--- config.mk ---
export PLATFORM = ihp-sg13g2
export DESIGN_NAME = hazard_control_unit
export DESIGN_NICKNAME = d
export VERILOG_FILES = /design/src/rtl/hazard_pkg.sv /design/src/rtl/hazard_control_unit_sat_counter.sv /design/src/rtl/hazard_control_unit.sv
export SDC_FILE = /design/constraint.sdc
export NUM_CORES = 1
export LEC_CHECK = 0
export BUFFER_PORTS_ARGS = -buffer_cell sg13g2_buf_2
export CORE_AREA = 18 18 81 84
export CTS_CLUSTER_SIZE = 5
export DETAILED_ROUTE_END_ITERATION = 12
export DIE_AREA = 0 0 99 102
export PLACE_DENSITY = 0.62
export RECOVER_POWER = 25
export SYNTH_ARGS = -nofsm -noshare
export SYNTH_HDL_FRONTEND = slang
export SYNTH_SLANG_ARGS = --single-unit
--- constraint.sdc ---
create_clock -name clk -period 2.15 [get_ports clk]
set_clock_uncertainty 0.15 [all_clocks]
set_input_delay 0.215 -clock clk [delete_from_list [all_inputs] [get_ports clk]]
set_output_delay 0.215 -clock clk [all_outputs]
set_load 0.01 [all_outputs]
--- src/rtl/hazard_pkg.sv ---
// Shared types and encodings for the pipeline hazard controller.
package hazard_pkg;

  typedef enum logic [1:0] {
    RUN    = 2'd0,
    STALL  = 2'd1,
    MULDIV = 2'd2,
    HALTED = 2'd3
  } hazard_state_t;

  // ex_regwrite value meaning "no register written"
  localparam logic [1:0] REGWRITE_NONE = 2'b00;
  // ex_muxc value selecting memory data (a load)
  localparam logic       MUXC_LOAD     = 1'b0;

endpackage

--- src/rtl/hazard_control_unit_sat_counter.sv ---
// Saturating up-counter with synchronous clear, used for performance statistics.
module sat_counter #(
  parameter int W = 16
) (
  input  logic         clk,
  input  logic         inc,
  input  logic         clr,
  output logic [W-1:0] q
);

  // Clear wins; otherwise count up and stick at all-ones.
  always_ff @(posedge clk) begin
    if (clr) begin
      q <= '0;
    end else if (inc && (q != {W{1'b1}})) begin
      q <= q + 1'b1;
    end
  end

endmodule

--- src/rtl/hazard_control_unit.sv ---
// Hazard and stall controller for the five-stage 16-bit CPU (ID stage).
// Optional performance counters are built when HAZARD_PERF_EN is defined.
module hazard_control_unit
  import hazard_pkg::*;
#(
  parameter int MULDIV_LAT = 4,
  parameter int CNT_W      = 16
) (
  input  logic             clk,
  input  logic             rst,
  input  logic [3:0]       id_op1,
  input  logic [3:0]       id_op2,
  input  logic             id_uses_op2,
  input  logic             id_is_branch,
  input  logic             id_is_halt,
  input  logic             branch_taken,
  input  logic [3:0]       ex_op1,
  input  logic [1:0]       ex_regwrite,
  input  logic             ex_muxc,
  input  logic             ex_is_muldiv,
`ifdef HAZARD_PERF_EN
  output logic [CNT_W-1:0] stall_cnt,
  output logic [CNT_W-1:0] flush_cnt,
`endif
  output logic             pc_write,
  output logic             if_id_write,
  output logic             if_id_flush,
  output logic             id_ex_bubble,
  output logic             ex_hold
);

  // The entry cycle (in RUN) is itself a hold/stall cycle, so cnt holds the
  // number of extra state cycles minus one: the state lasts cnt+1 cycles.
  localparam bit         MULDIV_MULTI    = (MULDIV_LAT > 2);
  localparam logic [3:0] MULDIV_CNT_INIT = MULDIV_MULTI ? 4'(MULDIV_LAT - 3) : 4'd0;

  hazard_state_t state_reg, state_next;
  logic [3:0]    cnt_reg, cnt_next;
  // Set on the last hold cycle so the muldiv still sitting in ID/EX during the
  // release cycle is not accepted a second time.
  logic          muldiv_done_reg, muldiv_done_next;

  logic ex_writes, ex_load, dep_op1, dep;

  // Dependence decode against the instruction currently in EX.
  always_comb begin
    ex_writes = (ex_regwrite != REGWRITE_NONE);
    ex_load   = ex_writes && (ex_muxc == MUXC_LOAD);
    dep_op1   = ex_writes && (ex_op1 == id_op1);
    dep       = dep_op1 || (ex_writes && id_uses_op2 && (ex_op1 == id_op2));
  end

  // Mealy outputs and next-state selection.
  always_comb begin
    pc_write         = 1'b1;
    if_id_write      = 1'b1;
    if_id_flush      = 1'b0;
    id_ex_bubble     = 1'b0;
    ex_hold          = 1'b0;
    state_next       = state_reg;
    cnt_next         = cnt_reg;
    muldiv_done_next = 1'b0;
    if (!rst) begin
      unique case (state_reg)
        RUN: begin
          if (ex_is_muldiv && !muldiv_done_reg) begin
            pc_write    = 1'b0;
            if_id_write = 1'b0;
            ex_hold     = 1'b1;
            if (MULDIV_MULTI) begin
              state_next = MULDIV;
              cnt_next   = MULDIV_CNT_INIT;
            end else begin
              muldiv_done_next = 1'b1;
            end
          end else if (id_is_branch && dep_op1) begin
            pc_write     = 1'b0;
            if_id_write  = 1'b0;
            id_ex_bubble = 1'b1;
            // A load result reaches the comparator one cycle later than an
            // ALU result, so only the load case needs an extra stall cycle.
            if (ex_load) begin
              state_next = STALL;
              cnt_next   = 4'd0;
            end
          end else if (ex_load && dep) begin
            pc_write     = 1'b0;
            if_id_write  = 1'b0;
            id_ex_bubble = 1'b1;
          end else if (id_is_halt) begin
            pc_write    = 1'b0;
            if_id_write = 1'b0;
            state_next  = HALTED;
          end else if (id_is_branch && branch_taken) begin
            if_id_flush = 1'b1;
          end
        end
        STALL: begin
          pc_write     = 1'b0;
          if_id_write  = 1'b0;
          id_ex_bubble = 1'b1;
          if (cnt_reg == 4'd0) state_next = RUN;
          else                 cnt_next   = cnt_reg - 4'd1;
        end
        MULDIV: begin
          pc_write    = 1'b0;
          if_id_write = 1'b0;
          ex_hold     = 1'b1;
          if (cnt_reg == 4'd0) begin
            state_next       = RUN;
            muldiv_done_next = 1'b1;
          end else begin
            cnt_next = cnt_reg - 4'd1;
          end
        end
        HALTED: begin
          pc_write    = 1'b0;
          if_id_write = 1'b0;
        end
        default: state_next = RUN;
      endcase
    end
  end

  // State register with synchronous reset.
  always_ff @(posedge clk) begin
    if (rst) begin
      state_reg       <= RUN;
      cnt_reg         <= 4'd0;
      muldiv_done_reg <= 1'b0;
    end else begin
      state_reg       <= state_next;
      cnt_reg         <= cnt_next;
      muldiv_done_reg <= muldiv_done_next;
    end
  end

`ifdef HAZARD_PERF_EN
  logic stall_inc;

  // Front-end stall cycles, excluding the parked HALTED state.
  always_comb stall_inc = !pc_write && (state_reg != HALTED);

  sat_counter #(.W(CNT_W)) u_stall_cnt (
    .clk (clk),
    .inc (stall_inc),
    .clr (rst),
    .q   (stall_cnt)
  );

  sat_counter #(.W(CNT_W)) u_flush_cnt (
    .clk (clk),
    .inc (if_id_flush),
    .clr (rst),
    .q   (flush_cnt)
  );
`endif

endmodule

# Word level (Yosys, flattened, before mapping)
# Cells that the tools add are included.
dict set report classes {
  n_mux 34
  addsub 1
  reduce_logical 19
  bitwise 2
  eq_ne 12
}
# cell count
set ops {}
lappend ops {{two-way mux 1 bit} 19}
lappend ops {{two-way mux 4 bit} 4}
lappend ops {{two-way mux 2 bit} 6}
lappend ops {{!= test 4 bit, second input constant} 3}
lappend ops {{== test 4 bit} 2}
lappend ops {{logical AND 1 bit} 8}
lappend ops {{one-hot mux 4 bit (2 select lines)} 1}
lappend ops {{!= test 3 bit, second input constant} 2}
lappend ops {{one-hot mux 1 bit (2 select lines)} 3}
lappend ops {{AND reduction 5 bit} 1}
lappend ops {{== test 2 bit, second input constant} 2}
lappend ops {{logical NOT 4 bit} 1}
lappend ops {{one-hot mux 2 bit (2 select lines)} 1}
lappend ops {{AND reduction 4 bit} 1}
lappend ops {{nonzero test 2 bit} 2}
lappend ops {{OR reduction 2 bit} 2}
lappend ops {{subtractor 4 x 1 -> 4 bit, second input constant} 1}
lappend ops {{OR reduction 3 bit} 1}
lappend ops {{== test 2 x 1 -> 1 bit, second input constant} 1}
lappend ops {{logical NOT 2 bit} 1}
lappend ops {{!= test 2 x 1 -> 1 bit, second input constant} 1}
lappend ops {{!= test 2 bit, second input constant} 1}
lappend ops {{NOT 1 bit} 2}
lappend ops {{logical NOT 1 bit} 1}
lappend ops {{logical OR 1 bit} 1}
dict set report word_totals {
  regBits 7
  input_bits 22
  out_inout_bits 5
  elab_cells 71
}

# Logic depth before layout (Yosys ltp)
# Gate-level depths: netlist (run 1).
dict set report logic_depth {
  ltp_word 10
  ltp_mapped 6
  ltp_nobuf 5
}

# Worst setup path after synthesis (run 1)
# Ideal clock, no wire load.
dict set report synth_path {
  path_type {input port to output port}
  start {in ex_op1[3]}
  end {out pc_write}
  arrival_ns 0.906
  path_buffers 1
  slack_ns 0.879
  required_ns 1.785
  path_stages 6
  path_cell_list {xor2_1 or4_1 o21ai_1 a21oi_1 or2_1 buf_1}
}
dict set report synth_via {
  elab_chain_len 9
  word_cells_on_any_way 12
  classes_between {eq/ne: 2; mux: 5; reduce/logical: 5}
}
# element line_no
set synth_rtl {}
lappend synth_rtl {{from (decl)} hazard_control_unit.sv:17} ;# input logic [3:0] ex_op1,
lappend synth_rtl {{== test 4 bit (on tied branches)} {hazard_control_unit.sv:49, hazard_control_unit.sv:50}}
lappend synth_rtl {{logical AND 1 bit (on tied branches)} {hazard_control_unit.sv:49, hazard_control_unit.sv:50}}
lappend synth_rtl {{logical OR 1 bit} hazard_control_unit.sv:50} ;# dep = dep_op1 || (ex_writes && id_uses_op2 && (ex_op1 == id_op2));
lappend synth_rtl {{logical AND 1 bit} hazard_control_unit.sv:86} ;# end else if (ex_load && dep) begin
lappend synth_rtl {{two-way mux 1 bit} -}
lappend synth_rtl {{two-way mux 1 bit (*) (2 in a row)} -}
lappend synth_rtl {{one-hot mux 1 bit (2 select lines) (*)} -}
lappend synth_rtl {{two-way mux 1 bit (*)} -}
lappend synth_rtl {{to (decl)} hazard_control_unit.sv:25} ;# output logic pc_write,
# Mark *: on every way between the ends. The rest lies on a longest branch, timed or not.

# Worst setup path after layout (run 1)
dict set report layout_path {
  start {in ex_op1[3]}
  end {out id_ex_bubble}
}
dict set report layout_via {
  elab_chain_len 9
  word_cells_on_any_way 12
  classes_between {eq/ne: 2; mux: 5; reduce/logical: 5}
}
# element line_no
set layout_rtl {}
lappend layout_rtl {{== test 4 bit (on tied branches)} {hazard_control_unit.sv:49, hazard_control_unit.sv:50}}
lappend layout_rtl {{logical AND 1 bit (on tied branches)} {hazard_control_unit.sv:49, hazard_control_unit.sv:50}}
lappend layout_rtl {{logical OR 1 bit} hazard_control_unit.sv:50}
lappend layout_rtl {{logical AND 1 bit} hazard_control_unit.sv:86}
lappend layout_rtl {{two-way mux 1 bit} hazard_control_unit.sv:86}
lappend layout_rtl {{two-way mux 1 bit (*)} hazard_control_unit.sv:76} ;# end else if (id_is_branch && dep_op1) begin
lappend layout_rtl {{two-way mux 1 bit (*)} hazard_control_unit.sv:66} ;# if (ex_is_muldiv && !muldiv_done_reg) begin
lappend layout_rtl {{one-hot mux 1 bit (2 select lines) (*)} hazard_control_unit.sv:64} ;# unique case (state_reg)
lappend layout_rtl {{two-way mux 1 bit (*)} hazard_control_unit.sv:63} ;# if (!rst) begin
lappend layout_rtl {{to (decl)} hazard_control_unit.sv:28} ;# output logic id_ex_bubble,
# Marks and branches as above.

==> results of run 1 <==
-- metal layers --
metal	global-route usage, %	vias up	wire [µm]
Metal1	-	388	-
Metal2	9.873	299	1355
Metal3	6.540	14	1239
Metal4	0	0	70
Metal5	0	-	0
-- cell type report --
| type | count | area (µm²) | share of cell area (%) |
|---|---|---|---|
| multi-input combinational | 73 | 733.0 | 50.69 |
| sequential | 7 | 342.9 | 23.71 |
| timing repair buffer | 28 | 248.6 | 17.19 |
| tie | 7 | 50.80 | 3.513 |
| inverter | 7 | 38.10 | 2.635 |
| clock buffer | 3 | 27.22 | 1.882 |
| clock inverter | 1 | 5.443 | 0.3764 |
-- report_power, final --
group	switching (mW)	total [mW]	internal, mW
logic	0.145	0.256	0.111
registers	0.0288	0.257	0.229
clock network	0.0281	0.0571	0.0289
total	0.202	0.570	0.369
-- worst min path at each step --
stage	slack, ns	end
floorplan	0.12	cnt_reg[3]$_SDFFE_PP0P_
detailed placement	0.16	cnt_reg[3]$_SDFFE_PP0P_
global route	0.09	cnt_reg[0]$_SDFFE_PP0P_
finish	0.1	cnt_reg[0]$_SDFFE_PP0P_
CTS	0.09	cnt_reg[0]$_SDFFE_PP0P_
global placement	0.15	cnt_reg[3]$_SDFFE_PP0P_
-- critical path: stages --
cell and delay (ns):
buf_1 0.08, xor2_1 0.12, or4_1 0.24, or2_2 0.16
nor2b_1 0.08, a21oi_1 0.08, buf_2 0.09
-- placed cells by master (no fill, tap or decap) --
cell      instances
a21o_1            2
a21oi_1           8
a221oi_1          3
a22oi_1           1
and2_1            1
and4_1            1
buf_1             3
buf_2            28
dfrbpq_1          7
inv_1             8
nand2_1           6
nand2b_1          2
nand3_1           2
nand3b_1          1
nor2_1            8
nor2b_1           4
nor3_1            6
nor4_1            3
o21ai_1          13
or2_1             1
or2_2             1
or4_1             1
tiehi             7
xnor2_1           2
xor2_1            7
-- cells by family after synthesis --
group	after synthesis	synth area share, %
flip-flops	7	30.00
XOR/XNOR	9	11.43
AO/OA/AOI/OAI	27	23.65
AND/OR/NAND/NOR	37	29.05
other	1	0.6349
buffers and inverters	10	5.238
==> metrics.md, run 1 <==
| Metric | Value |
|---|---|
| Outcome | finished clean |
| Antenna viol nets, final | 0 |
| Seq/Total Area, Yosys | between 30% and 40% |
| Prevailing post-synth register cell | dfrbpq_1 |
| Via-to-Cell Ratio | between 5 and 6 |
| Max-Cap Viols | 0 |
| DRC viols | 0 |
| Power per cell area | approximately 390 mW/mm² |
| Worst r2r src | cnt_reg[1]$_SDFFE_PP0P_ |
| Most frequent cell after synthesis | o21ai_1 |
| Worst-path clk slew | ~0.040 ns |
| Layout cell share with drive strength beyond 1 | a little under a quarter |
| Synth Instances | between 90 and 100 |
| GPL Wtd Cong | 0.5906 |
| RSZ-0062 raised after global routing | no |
| CTS tree | done |
| Max FFs per register | 4 |
| Wire per inst | approximately 21 µm |
| Maximum VDD drop | 0.001708 V |
| Overflow after GRT | 0 |
| Largest net degree at the start of global routing | 9 |
| IO Count | 27 |
| Post-cts sizing count | 0 |
| Antenna violations before repair | 0 |
| Max Slew Vio Count | 0 |
| FF-to-FF path depth | 5 |
| Synth cell types | 24 |
| # fillers | ~280 |
| Crit Path Class | primary input to primary output |
| Crit share post-route | 66.36% |
| CTS max path bufs | 2 |
| Placed inst area | around 0.0014 mm² |
| Top cells by area, synth | dfrbpq_1, o21ai_1, xor2_1 |
| Final setup viols | 0 |
| Cell accounting for the most synthesized area | dfrbpq_1 |
| Worst Tran Pin Value | approximately 0.46 ns |
| Hold path start | rst |
| Total negative setup slack | 0 ns |
| Post-route worst setup slack | roughly 0.72 ns |
| Post-synth top cells | o21ai_1, a21oi_1, nor2_1 |
| CP arrival | around 1.1 ns |
| Setup crit start kind | primary input |
| H-tree lvl count | 1 |
| Number of DRC markers in iteration 0 | 50 |
| Worst-skew pair later-pin latency | ~0.15 ns |
| Hold WC Path Type | primary input to register |
| Syn Std Cell Area | ~0.0011 mm² |
| First-pass GRT wire length | 4442 µm |
| Fmax | about 0.70 GHz |
| TritonCTS Buffers | 3 |
| Worst hold path depth | 2 |
| Hold Fails Final Rpt | 0 |
| Core area | around 0.0040 mm² |
| Critical Path Start | ex_op1[3] |
| Total track usage | between 4 and 5% |
| Worst slew margin | 81.46% |
| Number of synthesis warnings | 1 |
| Nets | around 150 |
| Final min period | 1.427 ns |
| Number of global-route vias before repair | ~740 |
| CP endpoint | id_ex_bubble |
| Max-fanout violation count | 0 |
| Starting Density | about 29% |
| Drt pass-1 iters | 4 |
| Tap Count | 0 |
| Worst Hold Slack | ~0.1 ns |
| Port bufs | 26 |
| Worst setup EP type | primary output |
| Die Area | just over 0.01 mm² |
| Leakage | between 150 and 200 nW |
| Area Overhead vs Synth | 26.51% |
| Die Ht | approximately 100 µm |
| Top cell type's share of synthesized area | approximately 30% |
| Dpl ws | roughly 0.73 ns |
| Final HPWL DP | ~2300 µm |
| Setup Buffers After CTS | 0 |
| Post-layout util | around 36% |
| Clk sinks | 7 |
| Diodes inserted | 0 |
| Total Power | around 0.57 mW |
| Reg2Reg Capture Point | cnt_reg[1]$_SDFFE_PP0P_ |
| # rows | 17 |
| Post-synthesis register bit count | 7 |
| Dpl cells | 122 |
| Via count | approximately 700 |
| Crit path max fanout | 4 |
| CTS Root Cell | buf_2 |
| CP required | around 1.8 ns |
| Final Non-Filler Cells | between 100 and 150 |
| Die width | roughly 99 µm |
| Reg2reg setup slack | 0.85 ns |
| # hold bufs at CTS | 0 |
| Avg Cell Area, Syn | ~13 µm² |
| Final instance area | around 0.0014 mm² |
| Total Wirelength | between 2000 and 3000 µm |
No activity file was read; power rests on OpenSTA's default activity.
==> run 2, diff against run 1 <==
==> constraint.sdc (replaced) <==
create_clock -name clk -period 1.5 [get_ports clk]
set_clock_uncertainty 0.15 [all_clocks]
set_input_delay 0.15 -clock clk [delete_from_list [all_inputs] [get_ports clk]]
set_output_delay 0.15 -clock clk [all_outputs]
set_load 0.01 [all_outputs]
==> metrics.md, run 2 (synthesis gave the netlist of run 1 again) <==
| Metric | Value |
|---|---|
| Max Slew Vio Count | 0 |
| Hold Fails Final Rpt | 0 |
| Final HPWL DP | about 2200 µm |
| Final min period | between 1 and 1.5 ns |
| IO Count | 27 |
| Routed wl Metal4 | around 51 µm |
| Core area | 0.004010 mm² |
| Total Wirelength | around 2700 µm |
| Clk sinks | 7 |
| Nets | about 150 |
| Crit-path cells | buf_1 -> nor2b_1 -> o21ai_1 -> a21oi_1 -> buf_2 |
| Crit Path Class | register to primary output |
| Crit share post-route | between 80% and 90% |
| Outcome | finished clean |
| Setup Buffers After CTS | 0 |
| Via count | 737 |
| Die width | around 99 µm |
| Setup crit start kind | register |
| RSZ-0062 raised after global routing | no |
| Area Overhead vs Synth | 27.78% |
| Critical-path cell with the highest stage delay | dfrbpq_1 |
| Metal2 WL | 1392 µm |
| Antenna violations before repair | 0 |
| Worst slew margin | 85.77% |
| CTS max path bufs | 2 |
| Worst setup EP type | primary output |
| Antenna viol nets, final | 0 |
| Post-cts sizing count | 0 |
| Drt pass-1 iters | 5 |
| Final Non-Filler Cells | 128 |
| DRC viols | 0 |
| Worst Tran Pin Value | ~0.36 ns |
| Die Ht | approximately 100 µm |
| Final setup viols | 0 |
| Die Area | 0.01010 mm² |
| Diodes inserted | 0 |
| TritonCTS Buffers | 3 |
| Max-Cap Viols | 0 |
| Wire per inst | ~21 µm |
| Slowest cell delay on critical path | ~0.24 ns |
| First-pass GRT wire length | around 4300 µm |
| CP required | 1.20 ns |
| Number of DRC markers in iteration 0 | 35 |
| Worst-path clk slew | 0.04 ns |
| Number of global-route vias before repair | between 700 and 800 |
| CP arrival | 1.01 ns |
| Power per cell area | ~570 mW/mm² |
| Most frequent cells in the layout | buf_2, o21ai_1, nor2_1, inv_1, a21oi_1 |
| GPL Wtd Cong | about 0.57 |
| Tap Count | 0 |
| Fmax | 0.7630 GHz |
| Max-fanout violation count | 0 |
| Hold WC Path Type | primary input to register |
| # rows | 17 |
| # hold bufs at CTS | 0 |
| Commonest non-fill, non-tap cell in the layout | buf_2 |
| Maximum VDD drop | between 0.002 and 0.0025 V |
| Crit path max fanout | 8 |
| Max FFs per register | 4 |
| Worst-skew pair later-pin latency | 0.15 ns |
| Starting Density | 28.51% |
| Leakage | approximately 160 nW |
| Largest net degree at the start of global routing | 9 |
| CTS Root Cell | buf_2 |
| Dpl ws | 0.1716 ns |
| CP bufs+invs | 2 |
| # fillers | approximately 280 |
| WL Metal3 | 1230 µm |
| Layout cell share with drive strength beyond 1 | 22.66% |
| Overflow after GRT | 0 |
| CTS tree | done |
| Total negative setup slack | 0 ns |
| Cell family with most CP delay | buffers and inverters |
| Port bufs | 26 |
| Post-route worst setup slack | roughly 0.19 ns |
| Dpl cells | about 120 |
| H-tree lvl count | 1 |
| Post-layout util | 36.43% |
| Total track usage | under 10% |
| Via-to-Cell Ratio | 5.758 |
run 2: where the power goes:
part / internal [mW] / total, mW / switching [mW]
registers: 0.328 / 0.371 / 0.0435
clock network: 0.0414 / 0.0824 / 0.0409
logic: 0.169 / 0.384 / 0.215
total: 0.538 / 0.838 / 0.299
run 2: per-stage QoR:
| step | cell area, µm² | power, mW | hold WS (ns) |
|---|---|---|---|
| after global placement | 1430 | 0.7429 | 0.1515 |
| after floorplan | 1187 | 0.6356 | 0.05575 |
| after global routing | 1461 | 0.8990 | 0.03107 |
| after detailed placement | 1430 | 0.7529 | 0.1560 |
| final | 1461 | 0.8378 | 0.03083 |
| after CTS | 1462 | 0.8363 | 0.03433 |
run 2: cell type report:
type | count | area [µm²] | share of cell area (%)
Tie cell | 7 | 50.80 | 3.478
Clock buffer | 3 | 27.22 | 1.863
Clock inverter | 1 | 5.443 | 0.3727
Sequential cell | 7 | 342.9 | 23.48
Timing Repair Buffer | 30 | 263.1 | 18.01
Multi-Input combinational cell | 73 | 733.0 | 50.19
Inverter | 7 | 38.10 | 2.609
run 2: final timing paths:
check | from | endpoint | slack (ns) | cells after the start
worst min register to register | cnt_reg[3]$_SDFFE_PP0P_ | cnt_reg[3]$_SDFFE_PP0P_ | 0.18 | 2
worst min-delay path | rst | cnt_reg[0]$_SDFFE_PP0P_ | 0.03 | 2
worst max register to register | cnt_reg[1]$_SDFFE_PP0P_ | cnt_reg[1]$_SDFFE_PP0P_ | 0.31 | 5
worst max-delay path | state_reg[0]$_SDFFE_PP0P_ | id_ex_bubble | 0.19 | 5
run 2: per-layer routing:
layer / share of wire (%) / track usage [%]
Metal5: 0 / 0
Metal2: 52 / 9.779
Metal4: 1.9 / 0.04701
Metal3: 46 / 6.094
